### src/rtl/shift_pkg.sv
// Shared state encoding and saturation-limit helpers for the sequential shifters.
package shift_pkg;

  localparam logic [1:0] ST_IDLE  = 2'd0;
  localparam logic [1:0] ST_SHIFT = 2'd1;
  localparam logic [1:0] ST_DONE  = 2'd2;

  // Limits are computed in 64 bits; callers truncate to their own width.
  localparam int unsigned SAT_CALC_W = 64;

  // Largest positive two's-complement value for a w-bit operand.
  function automatic logic [SAT_CALC_W-1:0] sat_max(input int unsigned w);
    sat_max = (SAT_CALC_W'(1) << (w - 1)) - SAT_CALC_W'(1);
  endfunction

  // Most negative two's-complement value (bit pattern) for a w-bit operand.
  function automatic logic [SAT_CALC_W-1:0] sat_min(input int unsigned w);
    sat_min = SAT_CALC_W'(1) << (w - 1);
  endfunction

endpackage

### src/rtl/seq_arith_shift_left.sv
// Sequential arithmetic left shifter: one bit per clock, sticky signed
// overflow detection, optional saturation of the final result.
module seq_arith_shift_left
  import shift_pkg::*;
#(
  parameter int unsigned WIDTH    = 8,
  parameter int unsigned SHW      = 3,
  parameter bit          SATURATE = 1'b0
) (
  input  logic             clk,
  input  logic             rst,
  input  logic             start,
  input  logic [WIDTH-1:0] a,
  input  logic [SHW-1:0]   amount,
  output logic             busy,
  output logic             done,
  output logic [WIDTH-1:0] y,
  output logic             ovf
);

  localparam logic [WIDTH-1:0] SAT_MAX = WIDTH'(sat_max(WIDTH));
  localparam logic [WIDTH-1:0] SAT_MIN = WIDTH'(sat_min(WIDTH));

  logic [1:0]       state_q;
  logic [1:0]       state_d;
  logic [WIDTH-1:0] acc;
  logic [SHW-1:0]   cnt;
  logic             sticky;
  logic             sgn;

  logic [WIDTH-1:0] acc_shl;
  logic             sticky_nxt;
  logic [WIDTH-1:0] res;
  logic             res_ovf;
  logic             enter_done;

  // State register.
  always_ff @(posedge clk) begin
    if (rst) begin
      state_q <= ST_IDLE;
    end else begin
      state_q <= state_d;
    end
  end

  // Next-state logic.
  always_comb begin
    state_d = state_q;
    case (state_q)
      ST_IDLE: begin
        if (start) begin
          state_d = (amount == '0) ? ST_DONE : ST_SHIFT;
        end
      end
      ST_SHIFT: begin
        if (cnt == SHW'(1)) begin
          state_d = ST_DONE;
        end
      end
      ST_DONE:  state_d = ST_IDLE;
      default:  state_d = ST_IDLE;
    endcase
  end

  // One shift step and the result that would be published on entering DONE.
  always_comb begin
    acc_shl    = {acc[WIDTH-2:0], 1'b0};
    sticky_nxt = sticky | (acc[WIDTH-1] ^ acc[WIDTH-2]);
    res        = acc_shl;
    res_ovf    = sticky_nxt;
    enter_done = (state_d == ST_DONE) && (state_q != ST_DONE);
    if (state_q == ST_IDLE) begin
      // Zero-length shift: operand passes through unchanged.
      res     = a;
      res_ovf = 1'b0;
    end
    if (SATURATE && res_ovf) begin
      res = sgn ? SAT_MIN : SAT_MAX;
    end
  end

  // Working registers: load on accept, shift in SHIFT.
  always_ff @(posedge clk) begin
    if (rst) begin
      acc    <= '0;
      cnt    <= '0;
      sticky <= 1'b0;
      sgn    <= 1'b0;
    end else begin
      case (state_q)
        ST_IDLE: begin
          if (start) begin
            acc    <= a;
            cnt    <= amount;
            sticky <= 1'b0;
            sgn    <= a[WIDTH-1];
          end
        end
        ST_SHIFT: begin
          acc    <= acc_shl;
          sticky <= sticky_nxt;
          cnt    <= cnt - SHW'(1);
        end
        default: ;
      endcase
    end
  end

  // Registered outputs; y/ovf change only on the edge entering DONE.
  always_ff @(posedge clk) begin
    if (rst) begin
      busy <= 1'b0;
      done <= 1'b0;
      y    <= '0;
      ovf  <= 1'b0;
    end else begin
      busy <= (state_d != ST_IDLE);
      done <= enter_done;
      if (enter_done) begin
        y   <= res;
        ovf <= res_ovf;
      end
    end
  end

endmodule

### config.mk
export PLATFORM = ihp-sg13g2
export DESIGN_NAME = seq_arith_shift_left
export DESIGN_NICKNAME = d
export VERILOG_FILES = /design/src/rtl/shift_pkg.sv /design/src/rtl/seq_arith_shift_left.sv
export SDC_FILE = /design/constraint.sdc
export NUM_CORES = 1
export LEC_CHECK = 0
export ABC_AREA = 1
export BUFFER_PORTS_ARGS = -buffer_cell sg13g2_buf_2
export CORE_UTILIZATION = 49
export CTS_CLUSTER_DIAMETER = 60
export DETAILED_ROUTE_END_ITERATION = 8
export HOLD_SLACK_MARGIN = 0.02
export PLACE_DENSITY = 0.73
export SLEW_MARGIN = 25
export SYNTH_ARGS = -nofsm -noshare
export SYNTH_HDL_FRONTEND = slang
export SYNTH_SLANG_ARGS = --single-unit
### constraint.sdc
create_clock -name clk -period 1.2 [get_ports clk]
set_input_delay 0.36 -clock clk [delete_from_list [all_inputs] [get_ports clk]]
set_output_delay 0.36 -clock clk [all_outputs]
set_load 0.01 [all_outputs]
==> out/metrics.csv, run 1 <==
metric,value,unit
status,completed,
holdBufCountCts,0,
grt_overflow_total,0,
num_rows,17,
yosysSeqAreaShare,0.507,
mostFrequentLayoutCells,"29 x buf_2, 24 x nand2_1, 24 x dfrbpq_1, 24 x tiehi, 22 x a21oi_1",
cts_tree,done,
layout_commonest_cell,buf_2,
taps,0,
ys.flop_type,dfrbpq_1,
drtIter0Drc,60,
grt_pass1_vias,1156,
start_util,0.529,
slew_headroom,0.912,
antennaDiodeCount,0,
metal2Wirelength,2.15,mm
path_class,reg2reg,
route.detailed.drc,0,
max_stage_delay,0.22,ns
crit_arrival,1.11,ns
whs,0.306,ns
top_layer,Metal4,
cts.htree.levels,2,
fillCellCount,242,
syn_area_per_cell,14.6,um^2
detail-route-antenna-nets,0,
gp_congestion,0.451,
ioPinCount,25,
root_buffer,buf_2,
worst-path-buf-inv,1,
ir_worst_vdd,6360,uV
cts.sinks,24,
cp_common_cell,nand2_2,
setup_viol,0,
cp.required,1.28,ns
avgRoutedWirePerCell,18.1,um
clock.fmax,965,MHz
drive_gt1_frac,0.161,
clockBufferDepth,2,
finalHoldViolations,0,
finalMaxSlewViolations,0,
syn_area,0.00232,mm^2
power.leakage,111,nW
r2r_setup_slack,0.16,ns
timing.setup.tns,0,ns
crit_chain,nor2_2 > nand2_2 > nand2_2 > buf_1 > o21ai_1 > a21oi_1,
dr_wl_metal3,1.66,mm
synth-warning-count,1,
vias,1159,
critPathTopFamily,simple AND/OR/NAND/NOR gates,
hp-class,reg2reg,
grt_pass1_wl,6.37,mm
cp_slowest_cell,dfrbpq_1,
syn_inst,159,
fp.coreArea,0.00438,mm^2
crit_path_max_fanout,8,
cap_violations,0,
first_pass_iters,4,
layout.nets,233,
post-route-min-period,1.04,ns
setup.worst_path.end_class,register,
fin_area,0.00277,mm^2
period_share,0.864,
skew,0.0144,ns
vias_per_cell,5.34,
path_clk_slew,0.08,ns
port_buffers,24,
power_density,602,mW/mm^2
dp_hpwl,3.24,mm
place_area,0.00272,mm^2
synth_cell_type_count,21,
cts_made_buffers,5,
drt_wl_total,3.93,mm
antenna_found_initial,0,
die_area,0.0108,mm^2
clkLatencyLatePin,0.21,ns
cp-start-kind,register,
synth_seq_cells,24,
syn_to_final_growth,19.3,%
tightest_slew,0.221,ns
grt_max_degree,9,
die_y,104,um
die_x,104,um
dr_wl_metal4,119,um
grt_use_total,0.0547,
rsz0062_at_grt,no,
drv_fanout,0,
## state kept, by name, summed over array words and instances (netlist names)
| name | cells |
|---|---|
| acc | 8 |
| busy | 1 |
| cnt | 3 |
| ovf | 1 |
| state_q | 2 |
| sticky | 1 |
| y | 8 |
## path summary, 6_finish.rpt
path	end	startpoint	cells past startpoint
min reg2reg	ovf$_SDFFE_PP0P_	ovf$_SDFFE_PP0P_	2
max reg2reg	acc[4]$_SDFFE_PP0P_	state_q[0]$_SDFF_PP0_	6
max	acc[4]$_SDFFE_PP0P_	state_q[0]$_SDFF_PP0_	6
min	ovf$_SDFFE_PP0P_	ovf$_SDFFE_PP0P_	2
## kinds of logic (layout without fill, tap and decap cells)
family	count (synthesis)	count (layout)	share of synthesized area
buffers and inverters	24	59	0.0752
DFF	24	24	0.507
other	1	24	0.00313
AOI/OAI and AO/OA	39	39	0.153
and+or+nand+nor	71	71	0.261
## through the flow
| step | instances | setup WS (ns) | power (mW) | utilization |
|---|---|---|---|---|
| CTS | 217 | 0.159 | 1.67 | 0.630 |
| global route | 217 | 0.0501 | 1.74 | 0.631 |
| finish | 217 | 0.164 | 1.66 | 0.631 |
| global placement | 212 | 0.101 | 1.43 | 0.620 |
| floorplan | 182 | 0.259 | 1.37 | - |
| detailed placement | 212 | 0.105 | 1.44 | 0.620 |
## cell usage after synthesis (8+ instances only)
cell	count	area [um^2]
dfrbpq_1	24	1180
inv_1	16	87.1
o21ai_1	16	145
nand3_1	8	72.6
a21oi_1	22	200
nand2_1	25	181
nor2_1	15	109
nand4_1	10	109
## power by group
group          switching [mW]  internal (mW)
logic                   0.150         0.0862
registers              0.0264           1.16
clock network           0.158         0.0835
## final cells by class
class                   instances  area [um^2]  share of cell area
inverters                      16         87.1              0.0315
flip-flops and latches         24         1180               0.425
multi-input cells             110          963               0.348
clock buffers                   5         45.4              0.0164
repair buffers                 38          319               0.115
tie cells                      24          174              0.0630
## per-layer routing
layer,up-vias,track usage
Metal5,-,0
Metal2,489,0.139
Metal3,27,0.0862
Metal1,643,-
Metal4,0,0
## worst reg2reg max path: stages (launching register included)
cell	delay, ns
dfrbpq_1	0.22
nor2_2	0.13
nand2_2	0.11
nand2_2	0.10
buf_1	0.18
o21ai_1	0.08
a21oi_1	0.07
## repair_timing
item                       4_1_cts  5_1_grt
setup endpoints to repair        0        1
hold endpoints to repair         0        0
setup buffers                    0        0
resized for setup                0        1
(Power assumes the default switching activity.)
==> inputs of run 2 (changes only) <==
--- a/config.mk
+++ b/config.mk
@@ -7,11 +7,10 @@
 export LEC_CHECK = 0
 export ABC_AREA = 1
 export BUFFER_PORTS_ARGS = -buffer_cell sg13g2_buf_2
-export CORE_UTILIZATION = 49
+export CORE_UTILIZATION = 42
 export CTS_CLUSTER_DIAMETER = 60
 export DETAILED_ROUTE_END_ITERATION = 8
 export HOLD_SLACK_MARGIN = 0.02
-export PLACE_DENSITY = 0.73
 export SLEW_MARGIN = 25
 export SYNTH_ARGS = -nofsm -noshare
 export SYNTH_HDL_FRONTEND = slang
==> constraint.sdc (replaced) <==
create_clock -name clk -period 1.33 [get_ports clk]
set_input_delay 0.399 -clock clk [delete_from_list [all_inputs] [get_ports clk]]
set_output_delay 0.399 -clock clk [all_outputs]
set_load 0.01 [all_outputs]
==> run 2 against run 1 <==
Global-route usage down 0.47 points. Design area is 0.33% higher. Combinational power shrank 10%. Via count shrank 0.86%. Register-to-register slack improved by 0.11 ns. Total power fell by 5.5%. Critical endpoint is now y[7]$_SDFFE_PP0P_. Largest power group unchanged.
==> out/metrics.csv, run 2 (same netlist as run 1, synthesis figures left out) <==
metric,value,unit,change
status,completed,,unchanged
power.leakage,166,nW,was 111 nW
place_area,0.00270,mm^2,was 0.00272 mm^2
drt_wl_total,4.02,mm,was 3.93 mm
dr_wl_metal4,72,um,was 119 um
cp_common_cell,nand2_1,,was nand2_2
ioPinCount,25,,unchanged
cts.htree.levels,2,,unchanged
route.detailed.drc,0,,unchanged
crit_arrival,1.13,ns,was 1.11 ns
drv_fanout,0,,unchanged
port_buffers,24,,unchanged
rsz0062_at_grt,no,,unchanged
drive_gt1_frac,0.158,,was 0.161
cp.required,1.40,ns,was 1.28 ns
power_switching,0.304,mW,was 0.335 mW
syn_to_final_growth,19.7,%,was 19.3%
grt_max_degree,9,,unchanged
detail-route-antenna-nets,0,,unchanged
root_buffer,buf_4,,was buf_2
cts_setup_buffers,0,,unchanged
fp.coreArea,0.00531,mm^2,was 0.00438 mm^2
mostFrequentLayoutCells,"25 x nand2_1, 24 x dfrbpq_1, 24 x tiehi, 24 x buf_2, 22 x a21oi_1",,"was 29 x buf_2, 24 x nand2_1, 24 x dfrbpq_1, 24 x tiehi, 22 x a21oi_1"
avgRoutedWirePerCell,18.7,um,was 18.1 um
dr_wl_metal3,1.72,mm,was 1.66 mm
fin_area,0.00277,mm^2,about the same
finalHoldViolations,0,,unchanged
skew,0.00395,ns,was 0.0144 ns
num_rows,19,,was 17
whs,0.303,ns,was 0.306 ns
max_stage_delay,0.21,ns,was 0.22 ns
taps,0,,unchanged
cp-start-kind,register,,unchanged
die_area,0.0119,mm^2,was 0.0108 mm^2
grt_overflow_total,0,,unchanged
antenna_found_initial,0,,unchanged
clock_power_share,0.181,,was 0.145
metal2Wirelength,2.22,mm,was 2.15 mm
setup.worst_path.end_class,register,,unchanged
ctsResizeCount,0,,unchanged
combPwrFrac,0.135,,was 0.142
grt_pass1_vias,1201,,"was 1,156"
grt_pass1_wl,6.74,mm,was 6.37 mm
hp-class,reg2reg,,unchanged
power_density,567,mW/mm^2,was 602 mW/mm^2
tightest_slew,0.186,ns,was 0.221 ns
clock.fmax,947,MHz,was 965 MHz
clkLatencyLatePin,0.19,ns,was 0.21 ns
cp_slowest_cell,dfrbpq_1,,unchanged
layout.nets,231,,was 233
grt_use_total,0.0500,,was 0.0547
period_share,0.794,,was 0.864
post-route-min-period,1.06,ns,was 1.04 ns
cts_tree,done,,unchanged
cap_violations,0,,unchanged
clockBufferDepth,2,,unchanged
ir_worst_vdd,3830,uV,was 6360 uV
drtIter0Drc,82,,was 60
largest_registers,"acc x8, y x8, cnt x3",,unchanged
p_seq_frac,0.684,,was 0.713
finalMaxSlewViolations,0,,unchanged
path_clk_slew,0.04,ns,was 0.08 ns
die_y,109,um,was 104 um
timing.setup.tns,0,ns,unchanged
die_x,109,um,was 104 um
path_class,reg2reg,,unchanged
gp_congestion,0.475,,was 0.451
dp_hpwl,3.22,mm,was 3.24 mm
holdBufCountCts,0,,unchanged
swShare,0.193,,was 0.201
crit_path_max_fanout,8,,unchanged
cts.sinks,24,,unchanged
vias_per_cell,5.34,,about the same
layout_commonest_cell,nand2_1,,was buf_2
setup_viol,0,,unchanged
p_int,1.27,mW,was 1.33 mW
cts_made_buffers,5,,unchanged
first_pass_iters,4,,unchanged
vias,1149,,"was 1,159"
slew_headroom,0.926,,was 0.912
start_util,0.436,,was 0.529
crit_chain,inv_1 > nor3_1 > nand2_1 > buf_1 > nand4_1 > nand2_1,,was nor2_2 > nand2_2 > nand2_2 > buf_1 > o21ai_1 > a21oi_1
fillCellCount,330,,was 242
antennaDiodeCount,0,,unchanged
## run 2: layout make-up
type	instances	area, um^2	area share
Inverter	16	87.1	0.0314
Timing Repair Buffer	36	305	0.110
Tie cell	24	174	0.0628
Sequential cell	24	1180	0.424
Multi-Input combinational cell	110	960	0.346
Clock buffer	5	72.6	0.0262
## run 2: metrics by stage
step | total power, mW | util | instances | setup WS [ns]
3_5_place_dp | 1.30 | 0.509 | 210 | 0.147
5_1_grt | 1.65 | 0.523 | 215 | 0.167
2_1_floorplan | 1.24 | - | 182 | 0.350
4_1_cts | 1.59 | 0.523 | 215 | 0.275
6_report | 1.57 | 0.523 | 215 | 0.273
3_3_place_gp | 1.29 | 0.509 | 210 | 0.170
## run 2: worst max-delay path: cells and delay by family, from the launching register on
kind / cells / cell delay (ns)
buffers and inverters: 2 / 0.25
flip-flops: 1 / 0.21
AND/OR/NAND/NOR: 4 / 0.48
## run 2: worst paths after layout
kind	slack (ns)	from	end	cells after the start
max	0.27	cnt[0]$_SDFFE_PP0P_	y[7]$_SDFFE_PP0P_	6
min	0.30	y[4]$_SDFFE_PP0P_	y[4]$_SDFFE_PP0P_	2
max reg2reg	0.27	cnt[0]$_SDFFE_PP0P_	y[7]$_SDFFE_PP0P_	6
min reg2reg	0.30	y[4]$_SDFFE_PP0P_	y[4]$_SDFFE_PP0P_	2
## run 2: power groups by stage
| stage | Sequential, mW | Clock (mW) | Combinational, mW |
|---|---|---|---|
| after floorplan | 1.09 | 0 | 0.154 |
| after global placement | 1.09 | 0 | 0.207 |
| after detailed placement | 1.09 | 0 | 0.212 |
| after CTS | 1.08 | 0.297 | 0.213 |
| after global routing | 1.08 | 0.329 | 0.242 |
| final | 1.08 | 0.284 | 0.212 |
## run 2: metal layers
layer   GRT usage  share of wire  vias up
Metal1          -              -      636
Metal2      0.130           0.55      502
Metal3     0.0775           0.43       11
Metal4          0          0.018        0
Metal5          0              0        -
==> inputs of run 3 (changes only) <==
--- a/config.mk
+++ b/config.mk
@@ -5,7 +5,7 @@
 export SDC_FILE = /design/constraint.sdc
 export NUM_CORES = 1
 export LEC_CHECK = 0
-export ABC_AREA = 1
+export ABC_AREA = 0
 export BUFFER_PORTS_ARGS = -buffer_cell sg13g2_buf_2
 export CORE_UTILIZATION = 42
 export CTS_CLUSTER_DIAMETER = 60
==> constraint.sdc (replaced) <==
create_clock -name clk -period 1.07 [get_ports clk]
set_input_delay 0.321 -clock clk [delete_from_list [all_inputs] [get_ports clk]]
set_output_delay 0.321 -clock clk [all_outputs]
set_load 0.01 [all_outputs]
==> run 3 against run 2 <==
First-iteration DRC count fell by 21%. Synthesized cell count decreased by 8.2%. Fmax rose by 6.8%. Synthesized area rose by 2.1%. Register-to-register slack lost 0.19 ns.
==> out/metrics.csv, run 3 <==
metric,value,unit,change
vias_per_cell,5.59,,was 5.34
cp-start-kind,register,,unchanged
finalMaxSlewViolations,0,,unchanged
post-synth-top-count-cell,nor2_1,,was nand2_1
root_buffer,buf_4,,unchanged
cts_tree,done,,unchanged
start_util,0.443,,was 0.436
cp.required,1.11,ns,was 1.40 ns
clock.fmax,1010,MHz,was 947 MHz
die_y,110,um,was 109 um
grt_use_total,0.0549,,was 0.0500
avgRoutedWirePerCell,21.4,um,was 18.7 um
crit_arrival,1.03,ns,was 1.13 ns
synth.largest_area_cell,dfrbpq_1,,unchanged
num_rows,19,,unchanged
whs,0.303,ns,about the same
place_area,0.00286,mm^2,was 0.00270 mm^2
netlist_top_cells_area,"dfrbpq_1 50%, mux2_1 11%, nor2_1 7.7%",,"was dfrbpq_1 51%, a21oi_1 8.6%, nand2_1 7.8%"
fp.coreArea,0.00534,mm^2,was 0.00531 mm^2
holdBufCountCts,0,,unchanged
fin_area,0.00294,mm^2,was 0.00277 mm^2
syn_to_final_growth,24.3,%,was 19.7%
dp_hpwl,3.73,mm,was 3.22 mm
clkLatencyLatePin,0.19,ns,about the same
gp_congestion,0.458,,was 0.475
post-route-min-period,0.989,ns,was 1.06 ns
rsz0062_at_grt,yes,,was no
timing.setup.tns,0,ns,unchanged
power.leakage,163,nW,was 166 nW
drv_fanout,0,,unchanged
ir_worst_vdd,6230,uV,was 3830 uV
grt_pass1_wl,7.44,mm,was 6.74 mm
critPathTopFamily,simple AND/OR/NAND/NOR gates,,unchanged
route.detailed.drc,0,,unchanged
drive_gt1_frac,0.190,,was 0.158
crit_chain,nor2_2 > buf_4 > and2_1 > nand2_1 > a221oi_1,,was inv_1 > nor3_1 > nand2_1 > buf_1 > nand4_1 > nand2_1
power_density,677,mW/mm^2,was 567 mW/mm^2
dp_cells,205,,was 210
synth_common_cells,"25 x nor2_1, 24 x dfrbpq_1, 19 x nand2_1",,"was 25 x nand2_1, 24 x dfrbpq_1, 22 x a21oi_1"
setup.worst_path.end_class,register,,unchanged
yosysTopAreaCellShare,0.497,,was 0.507
path_clk_slew,0.04,ns,about the same
taps,0,,unchanged
vias,1180,,"was 1,149"
first_pass_iters,4,,unchanged
cap_violations,0,,unchanged
grt_overflow_total,0,,unchanged
dr_wl_metal4,141,um,was 72 um
tightest_slew,0.167,ns,was 0.186 ns
grt_pass1_vias,1219,,"was 1,201"
fillCellCount,303,,was 330
die_x,110,um,was 109 um
synth_seq_cells,24,,unchanged
drt_wl_total,4.52,mm,was 4.02 mm
largest_registers,"acc x8, y x8, cnt x3",,unchanged
layout_commonest_cell,buf_2,,was nand2_1
yosysSeqAreaShare,0.497,,was 0.507
setup_viol,0,,unchanged
cts_made_buffers,5,,unchanged
status,completed,,unchanged
syn_area,0.00237,mm^2,was 0.00232 mm^2
path_class,reg2reg,,unchanged
ioPinCount,25,,unchanged
slew_headroom,0.933,,was 0.926
synth-warning-count,1,,unchanged
max_stage_delay,0.23,ns,was 0.21 ns
finalHoldViolations,0,,unchanged
mostFrequentLayoutCells,"28 x buf_2, 25 x nor2_1, 24 x tiehi, 23 x dfrbpq_1, 19 x nand2_1",,"was 25 x nand2_1, 24 x dfrbpq_1, 24 x tiehi, 24 x buf_2, 22 x a21oi_1"
cp_slowest_cell,dfrbpq_1,,unchanged
ys.flop_type,dfrbpq_1,,unchanged
metal2Wirelength,2.51,mm,was 2.22 mm
syn_inst,146,,was 159
dr_wl_metal3,1.87,mm,was 1.72 mm
layout.nets,227,,was 231
cts.htree.levels,2,,unchanged
crit_path_max_fanout,8,,unchanged
clockBufferDepth,2,,unchanged
grt_max_degree,9,,unchanged
fin_cells,211,,was 215
syn_area_per_cell,16.2,um^2,was 14.6 um^2
period_share,0.925,,was 0.794
skew,0.00411,ns,was 0.00395 ns
worst-path-buf-inv,1,,was 2
port_buffers,24,,unchanged
antennaDiodeCount,0,,unchanged
synth_cell_type_count,27,,was 21
drtIter0Drc,65,,was 82
antenna_found_initial,0,,unchanged
detail-route-antenna-nets,0,,unchanged
cts.sinks,24,,unchanged
die_area,0.0121,mm^2,was 0.0119 mm^2
hp-class,reg2reg,,unchanged
-- run 3: cell count changes in the layout (fill, tap and decap cells not counted), moves of 3 or more --
cell      before  now
a221oi_1       0    3
nor2_1        15   25
nor2b_1        1    7
o21ai_1       16    3
nand3_1        8    3
a21oi_1       22   11
nor3_1         3    8
nand4_1       10    1
nand2_1       25   19
mux2_1         0   14
inv_1         16    4
buf_2         24   28
-- run 3: cells by family after synthesis --
| logic type | Yosys count | share of synthesized area |
|---|---|---|
| DFF | 24 | 0.497 |
| AOI/OAI and AO/OA | 21 | 0.0912 |
| muxes | 14 | 0.107 |
| buffers and inverters | 12 | 0.0406 |
| xor gates and xnor gates | 1 | 0.00614 |
| and+or+nand+nor | 73 | 0.255 |
| other | 1 | 0.00307 |
-- run 3: layout make-up --
cell class / count / area [um^2] / area share
Clock buffer: 5 / 72.6 / 0.0247
Inverter: 4 / 21.8 / 0.00740
Multi-Input combinational cell: 109 / 1090 / 0.370
Sequential cell: 24 / 1180 / 0.400
Tie cell: 24 / 174 / 0.0592
Timing Repair Buffer: 45 / 408 / 0.139
-- run 3: worst reg2reg max path: cells and delay by family (launching register included) --
family | cells | stage delay (ns)
flip-flops | 1 | 0.23
AO/OA/AOI/OAI | 1 | 0.14
buffers and inverters | 1 | 0.14
AND/OR/NAND/NOR | 3 | 0.34
-- run 3: path summary, 6_finish.rpt --
check                   startpoint                  end  slack (ns)  cells after the start
max          state_q[0]$_SDFF_PP0_  cnt[0]$_SDFFE_PP0P_        0.08                      5
max reg2reg  state_q[0]$_SDFF_PP0_  cnt[0]$_SDFFE_PP0P_        0.08                      5
min reg2reg      y[0]$_SDFFE_PP0P_    y[0]$_SDFFE_PP0P_        0.30                      2
min              y[0]$_SDFFE_PP0P_    y[0]$_SDFFE_PP0P_        0.30                      2
-- run 3: metrics by stage --
| step | power, mW | utilization | setup slack (ns) |
|---|---|---|---|
| 2_1_floorplan | 1.54 | - | 0.00434 |
| 3_3_place_gp | 1.63 | 0.534 | -0.0433 |
| 3_5_place_dp | 1.64 | 0.534 | -0.0764 |
| 4_1_cts | 2.00 | 0.548 | 0.0695 |
| 5_1_grt | 2.07 | 0.550 | -0.000332 |
| 6_report | 1.99 | 0.550 | 0.0808 |
-- run 3: repair_timing --
action | in CTS | in global routing
endpoints found under the setup margin | 0 | 9
setup buffers | 0 | 1
gates resized for setup | 0 | 3
-- run 3: power breakdown --
group / switching, mW / internal (mW)
Sequential: 0.0370 / 1.30
Clock: 0.185 / 0.172
Combinational: 0.156 / 0.143
-- run 3: metal layers --
metal,up-vias,global-route usage,share of wire
Metal5,-,0,0
Metal4,0,0,0.031
Metal3,32,0.0837,0.41
Metal2,525,0.143,0.56
Metal1,623,-,-
